==> config.mk <==
export PLATFORM = ihp-sg13g2
export DESIGN_NAME = uart_tx_flat
export DESIGN_NICKNAME = d
export VERILOG_FILES = /design/src/rtl/uart_pkg.sv /design/src/rtl/uart_tx_if.sv /design/src/rtl/uart_bit_timer.sv /design/src/rtl/uart_tx.sv /design/src/flat_wrapper.sv
export SDC_FILE = /design/constraint.sdc
export NUM_CORES = 1
export LEC_CHECK = 0
export ABC_AREA = 1
export BUFFER_PORTS_ARGS = -buffer_cell sg13g2_buf_2
export CORE_MARGIN = 24
export CORE_UTILIZATION = 50
export CTS_BUF_LIST = sg13g2_buf_8
export DETAILED_ROUTE_END_ITERATION = 10
export PLACE_DENSITY = 0.8
export SETUP_SLACK_MARGIN = 0.15
export SYNTH_ARGS = -nofsm -noshare
export SYNTH_HDL_FRONTEND = slang
export SYNTH_SLANG_ARGS = --single-unit
==> constraint.sdc <==
create_clock -name clk -period 1.5 [get_ports clk]
set_clock_uncertainty 0.2 [all_clocks]
set_input_delay 0.15 -clock clk [delete_from_list [all_inputs] [get_ports clk]]
set_output_delay 0.15 -clock clk [all_outputs]
set_load 0.005 [all_outputs]
==> src/rtl/uart_pkg.sv <==
`default_nettype none
// ============================================================================
// Module      : uart_pkg
// Description : Shared UART types, bit-period arithmetic and parameter checks.
// Revision    : 1.0 - initial release
// ============================================================================
package uart_pkg;

    typedef enum logic [1:0] {
        IDLE  = 2'd0,
        START = 2'd1,
        DATA  = 2'd2,
        STOP  = 2'd3
    } uart_state_t;

    localparam int c_ns_per_s = 1_000_000_000;

    // Both periods are truncated to whole ns before dividing, matching the receiver.
    function automatic int calc_cycles_per_bit(input int bit_rate, input int clk_hz);
        int bit_p;
        int clk_p;
        bit_p = c_ns_per_s / bit_rate;
        clk_p = c_ns_per_s / clk_hz;
        return bit_p / clk_p;
    endfunction

    function automatic bit params_legal(input int payload_bits, input int stop_bits,
                                        input int cycles_per_bit);
        return (payload_bits >= 5) && (payload_bits <= 9) &&
               ((stop_bits == 1) || (stop_bits == 2)) && (cycles_per_bit >= 2);
    endfunction

endpackage
`default_nettype wire

==> src/rtl/uart_tx_if.sv <==
`default_nettype none
// ============================================================================
// Module      : uart_tx_if
// Description : Front-end handshake and serial-line bundle of the UART transmitter.
// Revision    : 1.0 - initial release
// ============================================================================
interface uart_tx_if #(
    parameter int PAYLOAD_BITS = 8
);
    logic                    uart_tx_en;
    logic                    uart_tx_valid;
    logic                    uart_tx_ready;
    logic [PAYLOAD_BITS-1:0] uart_tx_data;
    logic                    uart_tx_busy;
    logic                    uart_txd;
    logic                    clk_req;

    modport master (
        output uart_tx_en, uart_tx_valid, uart_tx_data,
        input  uart_tx_ready, uart_tx_busy, uart_txd, clk_req
    );

    modport slave (
        input  uart_tx_en, uart_tx_valid, uart_tx_data,
        output uart_tx_ready, uart_tx_busy, uart_txd, clk_req
    );
endinterface
`default_nettype wire

==> src/rtl/uart_bit_timer.sv <==
`default_nettype none
// ============================================================================
// Module      : uart_bit_timer
// Description : Counts CYCLES_PER_BIT clocks, flags the last cycle of each bit.
// Revision    : 1.0 - initial release
// ============================================================================
module uart_bit_timer #(
    parameter int CYCLES_PER_BIT = 434,
    parameter int COUNT_REG_LEN  = 1 + $clog2(CYCLES_PER_BIT)
) (
    input  wire  clk,
    input  wire  resetn,
    input  wire  i_clear,
    output logic o_bit_end
);
    localparam logic [COUNT_REG_LEN-1:0] c_last = COUNT_REG_LEN'(CYCLES_PER_BIT - 1);

    logic [COUNT_REG_LEN-1:0] r_count;

    assign o_bit_end = (r_count == c_last);

    always_ff @(posedge clk) begin
        if (!resetn || i_clear || o_bit_end) begin
            r_count <= '0;
        end else begin
            r_count <= r_count + COUNT_REG_LEN'(1);
        end
    end
endmodule
`default_nettype wire

==> src/rtl/uart_tx.sv <==
`default_nettype none
// ============================================================================
// Module      : uart_tx
// Description : UART transmitter, one frame (start, LSB-first data, stop) per handshake.
// Revision    : 1.0 - initial release
// ============================================================================
module uart_tx
    import uart_pkg::*;
#(
    parameter int BIT_RATE     = 115200,
    parameter int CLK_HZ       = 50_000_000,
    parameter int PAYLOAD_BITS = 8,
    parameter int STOP_BITS    = 1
) (
    input  wire        clk,
    input  wire        resetn,
    uart_tx_if.slave   bus
);
    localparam int CYCLES_PER_BIT = calc_cycles_per_bit(BIT_RATE, CLK_HZ);
    localparam int COUNT_REG_LEN  = 1 + $clog2(CYCLES_PER_BIT);

    localparam logic [3:0] c_last_data = 4'(PAYLOAD_BITS - 1);
    localparam logic [3:0] c_last_stop = 4'(STOP_BITS - 1);

    if (!params_legal(PAYLOAD_BITS, STOP_BITS, CYCLES_PER_BIT)) begin : g_param_check
        $error("uart_tx: PAYLOAD_BITS, STOP_BITS or bit timing out of range");
    end

    uart_state_t             r_state;
    uart_state_t             w_state_next;
    logic [PAYLOAD_BITS-1:0] r_shift;
    logic [PAYLOAD_BITS-1:0] w_shift_next;
    logic [3:0]              r_bit_cnt;
    logic [3:0]              w_bit_cnt_next;
    logic                    r_txd;
    logic                    w_txd_next;
    logic                    w_ready;
    logic                    w_accept;
    logic                    w_bit_end;
    logic                    w_timer_clear;

    assign w_ready       = resetn && bus.uart_tx_en && (r_state == IDLE);
    assign w_accept      = bus.uart_tx_valid && w_ready;
    assign w_timer_clear = (r_state == IDLE) || !bus.uart_tx_en;

    assign bus.uart_tx_ready = w_ready;
    assign bus.uart_tx_busy  = (r_state != IDLE);
    assign bus.clk_req       = (r_state != IDLE) || bus.uart_tx_valid;
    assign bus.uart_txd      = r_txd;

    uart_bit_timer #(
        .CYCLES_PER_BIT (CYCLES_PER_BIT),
        .COUNT_REG_LEN  (COUNT_REG_LEN)
    ) u_bit_timer (
        .clk       (clk),
        .resetn    (resetn),
        .i_clear   (w_timer_clear),
        .o_bit_end (w_bit_end)
    );

    always_ff @(posedge clk) begin
        if (!resetn) begin
            r_state   <= IDLE;
            r_shift   <= '0;
            r_bit_cnt <= '0;
            r_txd     <= 1'b1;
        end else begin
            r_state   <= w_state_next;
            r_shift   <= w_shift_next;
            r_bit_cnt <= w_bit_cnt_next;
            r_txd     <= w_txd_next;
        end
    end

    always_comb begin
        w_state_next   = r_state;
        w_shift_next   = r_shift;
        w_bit_cnt_next = r_bit_cnt;
        w_txd_next     = 1'b1;

        case (r_state)
            IDLE: begin
                if (w_accept) begin
                    w_state_next   = START;
                    w_shift_next   = bus.uart_tx_data;
                    w_bit_cnt_next = '0;
                end
            end
            START: begin
                if (w_bit_end) begin
                    w_state_next = DATA;
                end
            end
            DATA: begin
                if (w_bit_end) begin
                    w_shift_next = r_shift >> 1;
                    if (r_bit_cnt == c_last_data) begin
                        w_state_next   = STOP;
                        w_bit_cnt_next = '0;
                    end else begin
                        w_bit_cnt_next = r_bit_cnt + 4'd1;
                    end
                end
            end
            STOP: begin
                if (w_bit_end) begin
                    if (r_bit_cnt == c_last_stop) begin
                        w_state_next = IDLE;
                    end else begin
                        w_bit_cnt_next = r_bit_cnt + 4'd1;
                    end
                end
            end
            default: w_state_next = IDLE;
        endcase

        // Dropping enable abandons the frame outright; it is never resumed.
        if (!bus.uart_tx_en) begin
            w_state_next   = IDLE;
            w_bit_cnt_next = '0;
        end

        // The line register is loaded with the level belonging to the next state.
        if (w_state_next == START) begin
            w_txd_next = 1'b0;
        end else if (w_state_next == DATA) begin
            w_txd_next = w_shift_next[0];
        end
    end
endmodule
`default_nettype wire

==> src/flat_wrapper.sv <==
// flat-port wrapper written by rule: the top's interface ports become plain ports
module uart_tx_flat import uart_pkg::*;
#(
    parameter int BIT_RATE     = 115200,
    parameter int CLK_HZ       = 50_000_000,
    parameter int PAYLOAD_BITS = 8,
    parameter int STOP_BITS    = 1
)
  (clk, resetn, bus_uart_tx_en, bus_uart_tx_valid, bus_uart_tx_data, bus_uart_tx_ready, bus_uart_tx_busy, bus_uart_txd, bus_clk_req);
  uart_tx_if #(.PAYLOAD_BITS(PAYLOAD_BITS)) bus_i ();
  input  wire clk;
  input  wire resetn;
  input wire logic [$bits(bus_i.uart_tx_en)-1:0] bus_uart_tx_en;
  input wire logic [$bits(bus_i.uart_tx_valid)-1:0] bus_uart_tx_valid;
  input wire logic [$bits(bus_i.uart_tx_data)-1:0] bus_uart_tx_data;
  output wire logic [$bits(bus_i.uart_tx_ready)-1:0] bus_uart_tx_ready;
  output wire logic [$bits(bus_i.uart_tx_busy)-1:0] bus_uart_tx_busy;
  output wire logic [$bits(bus_i.uart_txd)-1:0] bus_uart_txd;
  output wire logic [$bits(bus_i.clk_req)-1:0] bus_clk_req;
  assign bus_i.uart_tx_en = bus_uart_tx_en;
  assign bus_i.uart_tx_valid = bus_uart_tx_valid;
  assign bus_i.uart_tx_data = bus_uart_tx_data;
  assign bus_uart_tx_ready = bus_i.uart_tx_ready;
  assign bus_uart_tx_busy = bus_i.uart_tx_busy;
  assign bus_uart_txd = bus_i.uart_txd;
  assign bus_clk_req = bus_i.clk_req;
  uart_tx #(.BIT_RATE(BIT_RATE), .CLK_HZ(CLK_HZ), .PAYLOAD_BITS(PAYLOAD_BITS), .STOP_BITS(STOP_BITS)) u_core (.clk(clk), .resetn(resetn), .bus(bus_i));
endmodule
==> results of run 1 <==
==> what timing repair did <==
item,CTS,global route
resized for setup,0,6
setup endpoints to repair,0,10
setup buffers,0,6
==> cells by family (layout without fill, tap and decap cells) <==
kind of cell / Yosys count / count (layout) / synth area share (%)
xor gates and xnor gates: 1 / 1 / 0.588
DFF: 25 / 25 / 49.6
buffers and inverters: 22 / 53 / 6.61
and+or+nand+nor: 89 / 89 / 31.7
AOI/OAI and AO/OA: 28 / 28 / 11.2
other: 1 / 25 / 0.294
==> worst min path at each step <==
stage                               end           startpoint  slack (ns)  cells after the start
floorplan           u_core.bus.uart_txd       bus_uart_tx_en        0.06                      2
global placement      u_core.r_shift[2]    u_core.r_shift[2]        0.09                      2
detailed placement    u_core.r_shift[1]    u_core.r_shift[1]        0.09                      2
CTS                   u_core.r_shift[7]  bus_uart_tx_data[7]       0.001                      3
global route          u_core.r_shift[7]  bus_uart_tx_data[7]        0.01                      3
finish                u_core.r_shift[7]  bus_uart_tx_data[7]       0.005                      3
==> registers in the layout, indices dropped and copies added, names as in the netlist <==
| name | flops |
|---|---|
| u_core.r_state | 2 |
| u_core.bus.uart_txd | 1 |
| u_core.r_shift | 8 |
| u_core.u_bit_timer.r_count | 10 |
| u_core.r_bit_cnt | 4 |
==> worst max-delay path: cells and delay by family, from the launching register on <==
family	cells	cell delay, ns
simple gates	9	0.67
buf+inv	1	0.06
flops	1	0.21
==> final cells by class <==
cell class,count,share of cell area [%]
clock inverters,3,0.549
inverters,21,4.70
clock buffers,5,3.97
tie cells,25,6.11
repair buffers,24,6.96
multi-input cells,118,36.4
flip-flops and latches,25,41.3
==> routing by layer <==
metal	share of wire, %	track usage (%)
Metal2	55	11.7
Metal4	3.4	0.134
Metal3	41	6.63
Metal5	0	0
==> power groups by stage <==
stage,clock network (mW),registers [mW],logic [mW]
global placement,0,0.921,0.0516
CTS,0.430,0.913,0.0534
global route,0.456,0.914,0.0625
finish,0.414,0.914,0.0563
detailed placement,0,0.922,0.0532
floorplan,0,0.921,0.0321
==> placed cells by master, fill, tap and decap left out, drive strengths merged <==
cell type | Yosys | layout
nand2 | 33 | 33
nand3 | 8 | 8
nor3 | 11 | 11
nor2b | 10 | 10
and2 | 1 | 1
tiehi | 1 | 25
a21oi | 18 | 18
o21ai | 3 | 3
xnor2 | 1 | 1
nor2 | 23 | 23
a22oi | 7 | 7
nand2b | 3 | 3
inv | 21 | 24
buf | 1 | 29
dfrbpq | 25 | 25
==> stage by stage <==
stage / setup WS, ns / power (mW) / util [%] / cells
4_1_cts: 0.199 / 1.40 / 64.7 / 215
6_report: 0.257 / 1.38 / 66.0 / 221
2_1_floorplan: 0.344 / 0.953 / - / 190
3_5_place_dp: 0.195 / 0.975 / 61.7 / 207
3_3_place_gp: 0.227 / 0.973 / 61.7 / 207
5_1_grt: 0.153 / 1.43 / 66.0 / 221
==> metrics.txt, run 1 <==
Synth area leader=dfrbpq_1; FMAX=roughly 800 MHz; pwr dens=~470 nW/um^2; Buffers on Ports=15; initial antenna violation count=0; wire length on Metal2=2.31 mm; Post-DRT Antenna Nets=0; clock slew at reported path FFs=0.03 ns; DRC violations left=0; Reg power frac=around two thirds; H-tree depth=2; pins over their fanout limit=0; wire per inst=~19 um; Vert. Die Dim=~120 um; diodes inserted=0; CP Data Required Time=between 1 and 1.5 ns; tap cells=0; Final Cycle Share=~83%; worst min-delay path class=primary input to flop; Area growth, synth to finish=20.4%; worst skew pair latency=0.14 ns; vias per cell=5.36; Routed Metal3 length=around 1.7 mm; synthesized cell area=roughly 2500 sq um; CTS tree=done; GP Congestion=0.499; crit path launch=u_core.u_bit_timer.r_count[4]; Slew @ Worst Pin=roughly 0.16 ns; FILL cells=roughly 240; initial core utilization=between 50% and 60%; placed instance area=2780 sq um; ys flop type=dfrbpq_1; IO Pins=16; status=completed; register area=1230 sq um; Fin. Hold Viols=0; clock sink count=25; Worst Setup End Kind=flop; sequential area share after synthesis=between 40 and 50%; CP Class=flop to flop; reg2reg path depth=10; worst hold slack=0.00546 ns; Net Sw Frac=approximately 14%; clk buf depth=2; Root Buffer=buf_8; Worst setup endpoint=u_core.bus.uart_txd; library cells used by synthesis=22; Gate Count Post-Synth=between 150 and 200; CTS buffer count=5; P_leak=approximately 110 nW; top area cells in the synthesized netlist=dfrbpq_1 (50%), nand2_1 (6.5%), a21oi_1 (5.9%); worst-path fanout max=5; row count=17; Slew HR=93.6%; cell with the most instances after synthesis=dfrbpq_1; clock period minus final worst setup slack=between 1 and 1.5 ns; Max Slew Vio Count=0; Peak VDD IR=5.87 mV; Core Area=4500 sq um; Pint=around 1.2 mW; gr ovfl total=0; Metal4 routed WL=141 um; drt first-iter violations=81; Vias=~1,200; Total Wirelength=between 4 and 5 mm; type of origin of the critical path=flop; max-cap violations=0; setup_tns=0 ns; Detailed Place HPWL=approximately 3.3 mm; Yosys top cell area share=roughly 50%; Synth warnings=1; Yosys reg bits=25; Tot GR Track Use=~4.5%; R2R Path End=u_core.bus.uart_txd; largest net degree at the start of global routing=9; area taken by multi-input logic gates=roughly 1100 sq um; Worst EP arrival=between 1 and 1.5 ns; CP peak stage delay=about 0.21 ns; R2R Setup Slk=0.26 ns; CTS hold repair buffers=0; vias in the first global route=around 1,200; Clock power frac=around 30%; design area=2970 sq um; layout net count=~230; launching point of the worst reg2reg path=u_core.u_bit_timer.r_count[4]; logic gate share of total power=under 10%; worst-path cell chain=nand2_2, inv_1, nand3_1, nor2b_2, nand2_2, nand2_2, nand3_1, nand2_1, nand2_1, nand2_1; Synth top cells by count=dfrbpq_1 (25), nand2_1 (22), nor2_1 (19); Post-Syn Area per Cell=about 15 sq um; Die Area=~14,000 sq um; Switch Pwr=slightly below 0.2 mW; Slowest cell on crit path=dfrbpq_1; RSZ-0062 raised after global routing=true; Pre-antenna DRT Iters=4; die width=around 120 um; first-pass GRT wire length=6.92 mm; share of cells above drive strength 1=between 20% and 30%; final number of setup-violating endpoints=0
(Power assumes the default switching activity.)
==> inputs of run 2 (changes only) <==
--- a/config.mk
+++ b/config.mk
@@ -5,13 +5,13 @@
 export SDC_FILE = /design/constraint.sdc
 export NUM_CORES = 1
 export LEC_CHECK = 0
-export ABC_AREA = 1
+export ABC_AREA = 0
 export BUFFER_PORTS_ARGS = -buffer_cell sg13g2_buf_2
 export CORE_MARGIN = 24
 export CORE_UTILIZATION = 50
 export CTS_BUF_LIST = sg13g2_buf_8
 export DETAILED_ROUTE_END_ITERATION = 10
-export PLACE_DENSITY = 0.8
+export PLACE_DENSITY = 0.84
 export SETUP_SLACK_MARGIN = 0.15
 export SYNTH_ARGS = -nofsm -noshare
 export SYNTH_HDL_FRONTEND = slang
==> constraint.sdc (replaced) <==
create_clock -name clk -period 1.05 [get_ports clk]
set_clock_uncertainty 0.2 [all_clocks]
set_input_delay 0.105 -clock clk [delete_from_list [all_inputs] [get_ports clk]]
set_output_delay 0.105 -clock clk [all_outputs]
set_load 0.005 [all_outputs]
==> run 2 against run 1 <==
The flow now finishes with violations (setup timing). Critical endpoint is now u_core.r_bit_cnt[1]. Hold slack better by 0.013 ns. Largest power group unchanged. Cell area is 17% higher. Wire length is 58% higher. Highest routed layer is now Metal5.
==> metrics.txt, run 2 <==
XOR/XNOR share of the synthesized area=5.60% (+5.0 points); drt first-iter violations=180 (+120%); Switch Pwr=0.303 mW (+52%); placed instance area=3060 sq um (+10%); Largest register FFs=10 (unchanged); type of origin of the critical path=flop; Fin. Hold Viols=0 (unchanged); gr ovfl total=0 (unchanged); worst skew pair latency=0.14 ns (about the same); share of cells above drive strength 1=28.0% (+3.6 points); diodes inserted=0 (unchanged); pins over their fanout limit=0 (unchanged); Compound-Gate Fraction of Synth Area=12.1% (+0.82 points); Worst Setup End Kind=flop; Synth warnings=1 (unchanged); simple-gate share of the synthesized area=25.5% (-6.2 points); CP Data Required Time=0.87 ns (-0.45 ns); worst min-delay path class=primary input to flop; Vert. Die Dim=116 um (-1.7%); worst slack at placement=-0.341 ns (-0.536 ns); clk buf depth=2 (unchanged); ys flop type=dfrbpq_1; wire per inst=25.8 um (+36%); Peak VDD IR=7.13 mV (+21%); initial core utilization=53.2% (-1.6 points); setup_tns=-9.20 ns (-9.20 ns); commonest non-fill, non-tap cell in the layout=buf_1; Post-DRT Antenna Nets=0 (unchanged); Yosys reg bits=25 (unchanged); Pint=1.70 mW (+44%); Crit path max-delay family=simple AND/OR/NAND/NOR gates; worst-path fanout max=3 (-2); FMAX=671 MHz (-17%); register area=1230 sq um (+0.44%); final number of setup-violating endpoints=25 (+25); Total Wirelength=6.63 mm (+58%); cell with the most instances after synthesis=dfrbpq_1; Clock power frac=30.1% (+0.2 points); worst path bufs/invs=3 (+2); Core Area=4380 sq um (-2.7%); tap cells=0 (unchanged); CP Class=flop to flop; vias per cell=6.08 (+14%); Synth top cells by count=dfrbpq_1 (25), nand2_1 (21), nor2_1 (18); row count=17 (unchanged); Die Area=13,500 sq um (-3.3%); clock slew at reported path FFs=0.03 ns (about the same); Gate Count Post-Synth=143 (-14%); Final Cycle Share=142% (+59 points); pwr dens=574 nW/um^2 (+23%); Net Sw Frac=15.1% (+0.74 points); Routed Metal3 length=2.11 mm (+21%); synthesized cell area=2330 sq um (-5.6%); Detailed Place HPWL=3.93 mm (+18%); Slew @ Worst Pin=0.239 ns (+0.0769 ns); Most flops, register=u_core.u_bit_timer.r_count; final worst slack=-0.441 ns (-0.698 ns); biggest regs=u_core.u_bit_timer.r_count x10, u_core.r_shift x8, u_core.r_bit_cnt x4; CTS tree=done; Reg power frac=65.1% (-0.9 points); Post-Syn Area per Cell=16.3 sq um (+9.6%); worst-path cell chain=nand2_2, nor4_2, buf_2, buf_1, nand3_1, buf_2, nor2b_2, nand3_1, a21oi_1; Yosys top cell area share=52.5% (+2.9 points); logic gate share of total power=4.8% (+0.7 points); max-cap violations=0 (unchanged); Metal4 routed WL=1.23 mm (+770%); design area=3490 sq um (+17%); Max Slew Vio Count=0 (unchanged); clock sink count=25 (unchanged); Worst EP arrival=1.31 ns (+0.24 ns); CTS buffer count=5 (unchanged); status=finished, violations left; vias in the first global route=1,409 (+22%); DRC violations left=0 (unchanged); Slew HR=90.5% (-3.1 points); most frequent cells in the layout=buf_1 (51), buf_2 (29), tiehi (25), dfrbpq_1 (20), nor2_1 (14); sequential area share after synthesis=52.5% (+2.9 points); GP Congestion=0.494 (-1.1%); P_leak=83.1 nW (-22%); Tot GR Track Use=6.17% (+1.7 points); Synth area leader=dfrbpq_1; Pre-antenna DRT Iters=4 (unchanged); H-tree depth=2 (unchanged); Buffers on Ports=15 (unchanged); failing checks=setup timing; fin util=79.7% (+14 points); library cells used by synthesis=27 (+23%); CP peak stage delay=0.19 ns (-0.02 ns); largest family of logic cells by synthesized area=simple AND/OR/NAND/NOR gates; Vias=1,563 (+32%); clock period minus final worst setup slack=1.49 ns (+0.248 ns); die width=116 um (-1.7%); FILL cells=159 (-33%); top area cells in the synthesized netlist=dfrbpq_1 (53%), nand2_1 (6.5%), nor2_1 (5.6%); post-synthesis mux area share=0.778% (+0.78 points); RSZ-0062 raised after global routing=true; initial antenna violation count=0 (unchanged); first-pass GRT wire length=9.22 mm (+33%); wire length on Metal2=3.26 mm (+41%); Area growth, synth to finish=49.7%; Slowest cell on crit path=dfrbpq_2; layout net count=268 (+16%); area taken by multi-input logic gates=1140 sq um (+5.5%); largest net degree at the start of global routing=9 (unchanged); IO Pins=16 (unchanged); Root Buffer=buf_8
run 2: power by group through the flow:
stage	Sequential [mW]	Combinational (mW)	Clock [mW]
2_1_floorplan	1.31	0.0372	0
3_3_place_gp	1.31	0.0690	0
3_5_place_dp	1.31	0.0727	0
4_1_cts	1.30	0.0821	0.601
5_1_grt	1.30	0.102	0.648
6_report	1.30	0.0964	0.602
run 2: stage by stage:
step                hold WS [ns]  std cells  power, mW
floorplan                 0.0334        167       1.35
global placement          0.0840        230       1.38
detailed placement        0.0919        230       1.39
CTS                       0.0103        247       1.99
global route              0.0252        257       2.06
finish                    0.0183        257       2.00
run 2: path summary, 6_finish.rpt:
| kind | slack, ns | endpoint | startpoint | cells after the start |
|---|---|---|---|---|
| worst max-delay path | -0.44 | u_core.r_bit_cnt[1] | u_core.u_bit_timer.r_count[5] | 9 |
| worst max register to register | -0.44 | u_core.r_bit_cnt[1] | u_core.u_bit_timer.r_count[5] | 9 |
| worst min-delay path | 0.02 | u_core.r_shift[6] | bus_uart_tx_data[6] | 3 |
| worst min register to register | 0.12 | u_core.r_shift[7] | u_core.r_shift[7] | 2 |
run 2: cell type report:
class	count	area share [%]
multi-input cells	106	32.7
repair buffers	86	21.8
clock inverters	3	0.468
inverters	7	1.14
clock buffers	5	3.38
tie cells	25	5.20
flip-flops and latches	25	35.3
run 2: cells by family after synthesis:
kind of cell,count (synthesis)
other,1
flip-flops,25
AND/OR/NAND/NOR,69
XOR/XNOR,9
multiplexers,1
AO/OA/AOI/OAI,27
buffers and inverters,11
run 2: worst min-delay path, cell delays in order:
cell	delay, ns
buf_2	0.05
a22oi_1	0.08
a21oi_2	0.06
run 2: timing repair:
| item | CTS | global route |
|---|---|---|
| hold buffers | 2 | 0 |
| setup buffers | 7 | 10 |
| gates resized for setup | 21 | 17 |
| endpoints found under the setup margin | 28 | 28 |
| endpoints found under the hold margin | 2 | 0 |
| pin swaps | 14 | 15 |
run 2: layer usage:
layer	GRT usage, %	share of wire [%]
Metal4	1.56	19
Metal3	6.84	32
Metal5	0	0.44
Metal2	17.9	49
==> inputs of run 3 (changes only) <==
--- a/config.mk
+++ b/config.mk
@@ -6,11 +6,12 @@
 export NUM_CORES = 1
 export LEC_CHECK = 0
 export ABC_AREA = 0
-export BUFFER_PORTS_ARGS = -buffer_cell sg13g2_buf_2
-export CORE_MARGIN = 24
+export BUFFER_PORTS_ARGS = -buffer_cell sg13g2_buf_4
+export CORE_MARGIN = 35
 export CORE_UTILIZATION = 50
 export CTS_BUF_LIST = sg13g2_buf_8
 export DETAILED_ROUTE_END_ITERATION = 10
+export MAX_ROUTING_LAYER = Metal4
 export PLACE_DENSITY = 0.84
 export SETUP_SLACK_MARGIN = 0.15
 export SYNTH_ARGS = -nofsm -noshare
==> run 3 against run 2 <==
The flow still finishes with violations (setup timing). Global-route usage shrank 0.50 points. Count of clock-buffer cells in the layout is the same. Via count grew 1.3%. Sequential share of layout area shrank 1.3 points. Wire length grew 0.48%. Fmax shrank 2.7%. Critical path depth grew 1. Hold slack lost 0.0035 ns. Register-to-register slack lost 0.04 ns. Total power grew 1.1%. Clock power grew 1%. Cell count shrank 0.39%. Critical endpoint is now u_core.r_shift[5]. Largest power group unchanged.
==> metrics.txt, run 3 (synthesis gave the netlist of run 2 again) <==
status=finished, violations left; worst path bufs/invs=4 (+1); vias per cell=6.19 (+1.7%); Clock power frac=30.1% (about the same); worst skew pair latency=0.15 ns (about the same); Pre-antenna DRT Iters=4 (unchanged); Post-Layout Cell Count=256 (-0.39%); Post-DRT Antenna Nets=0 (unchanged); RSZ-0062 raised after global routing=true; Reg power frac=64.4% (-0.7 points); Slew HR=91.8% (+1.3 points); Crit path top cell by count=buf_1; drt first-iter violations=84 (-53%); Worst Setup End Kind=flop; GP Congestion=0.624 (+26%); diodes inserted=0 (unchanged); Pint=1.72 mW (+0.94%); clock slew at reported path FFs=0.03 ns (about the same); CP Class=flop to flop; pwr dens=559 nW/um^2 (-2.5%); row count=17 (unchanged); Switch Pwr=0.308 mW (+1.8%); initial antenna violation count=0 (unchanged); IO Pins=16 (unchanged); pins over their fanout limit=0 (unchanged); tap cells=0 (unchanged); clk buf depth=2 (unchanged); max-cap violations=0 (unchanged); Max Slew Vio Count=0 (unchanged); worst-path cell chain=nand2b_1, nor4_2, buf_1, buf_1, nand3_1, buf_4, a21o_2, buf_1, nand2_2, a21oi_1; CP peak stage delay=0.19 ns (about the same); largest net degree at the start of global routing=9 (unchanged); Die Area=19,100 sq um (+41%); Buffers on Ports=15 (unchanged); DRC violations left=0 (unchanged); Peak VDD IR=5.13 mV (-28%); Cells after DPL=225 (-2.2%); FMAX=653 MHz (-2.7%); gr ovfl total=0 (unchanged); Core Area=4380 sq um (unchanged); Vert. Die Dim=138 um (+19%); Detailed Place HPWL=3.78 mm (-3.7%); CTS buffer count=5 (unchanged); CTS tree=done; Final Cycle Share=146% (+3.9 points); first-pass GRT wire length=8.97 mm (-2.7%); P_leak=80.6 nW (-3.0%); Pwr Total=2.03 mW (+1.1%); Vias=1,584 (+1.3%); Net Sw Frac=15.2% (+0.10 points); Slowest cell on crit path=dfrbpq_2; Most flops, register=u_core.u_bit_timer.r_count; Crit path max-delay family=simple AND/OR/NAND/NOR gates; final worst slack=-0.482 ns (-0.0411 ns); H-tree depth=2 (unchanged); clock period minus final worst setup slack=1.53 ns (+0.0411 ns); FILL cells=141 (-11%); CP Data Required Time=0.87 ns (about the same); clock sink count=25 (unchanged); failing checks=setup timing; initial core utilization=53.2% (unchanged); die width=138 um (+19%); type of origin of the critical path=flop; Root Buffer=buf_8; Tot GR Track Use=5.67% (-0.50 points); wire per inst=26.0 um (+0.88%); most frequent cells in the layout=buf_1 (47), tiehi (25), dfrbpq_1 (20), nor2_2 (16), buf_4 (16); Fin. Hold Viols=0 (unchanged); share of cells above drive strength 1=32.8% (+4.8 points); vias in the first global route=1,392 (-1.2%); final number of setup-violating endpoints=25 (unchanged); Largest register FFs=10 (unchanged); Total Wirelength=6.66 mm (+0.48%); worst min-delay path class=primary input to flop; Area growth, synth to finish=55.3%; layout net count=267 (-0.37%); commonest non-fill, non-tap cell in the layout=buf_1; Worst EP arrival=1.35 ns (+0.04 ns); worst-path fanout max=6 (+3); biggest regs=u_core.u_bit_timer.r_count x10, u_core.r_shift x8, u_core.r_bit_cnt x4; Slew @ Worst Pin=0.205 ns (-0.0333 ns); worst hold slack=0.0148 ns (-0.00345 ns); logic gate share of total power=5.5% (+0.7 points)
run 3: worst paths after layout:
| kind | to | cells past startpoint | slack, ns | from |
|---|---|---|---|---|
| worst max register to register | u_core.r_shift[5] | 10 | -0.48 | u_core.u_bit_timer.r_count[6] |
| worst max-delay path | u_core.r_shift[5] | 10 | -0.48 | u_core.u_bit_timer.r_count[6] |
| worst min-delay path | u_core.r_shift[6] | 3 | 0.01 | bus_uart_tx_data[6] |
| worst min register to register | u_core.r_shift[6] | 2 | 0.11 | u_core.r_shift[6] |
run 3: layout make-up:
| type | count | area [sq um] | area share (%) |
|---|---|---|---|
| clock buffers | 5 | 118 | 3.26 |
| inverters | 7 | 39.9 | 1.10 |
| flip-flops and latches | 25 | 1230 | 34.1 |
| multi-input cells | 106 | 1170 | 32.3 |
| tie cells | 25 | 181 | 5.01 |
| clock inverters | 3 | 16.3 | 0.451 |
| repair buffers | 85 | 860 | 23.8 |
run 3: power groups by stage:
stage          registers [mW]  clock network (mW)  logic (mW)
2_1_floorplan            1.31                   0      0.0372
3_3_place_gp             1.31                   0      0.0785
3_5_place_dp             1.31                   0      0.0806
4_1_cts                  1.30               0.612      0.0968
5_1_grt                  1.30               0.645       0.119
6_report                 1.30               0.609       0.111
run 3: metrics by stage:
step | worst slack, ns | utilization, % | area, sq um | TNS [ns]
after floorplan | -0.259 | - | 2550 | -3.34
after global placement | -0.260 | 70.3 | 3080 | -5.01
after detailed placement | -0.291 | 70.3 | 3080 | -5.58
after CTS | -0.304 | 78.3 | 3430 | -5.75
after global routing | -0.527 | 82.6 | 3620 | -11.48
final | -0.482 | 82.6 | 3620 | -10.22
run 3: metal layers:
metal | global-route usage [%] | routed length, um | vias up
Metal1 | - | - | 711
Metal2 | 11.9 | 3360 | 727
Metal3 | 4.88 | 2270 | 146
Metal4 | 0.436 | 1040 | 0
Metal5 | - | 0 | -
run 3: timing repair:
item                       CTS  global route
cloned                       0             0
pin swaps                   20            16
hold endpoints to repair     2             0
setup endpoints to repair   28            28
hold buffers                 2             0
gates resized for setup     28            22
setup buffers                9            12
run 3: worst register-to-register path: stages (launching register included):
cell and delay (ns):
dfrbpq_2 0.19, nand2b_1 0.11, nor4_2 0.17, buf_1 0.12
buf_1 0.07, nand3_1 0.08, buf_4 0.11, a21o_2 0.18
buf_1 0.09, nand2_2 0.03, a21oi_1 0.07
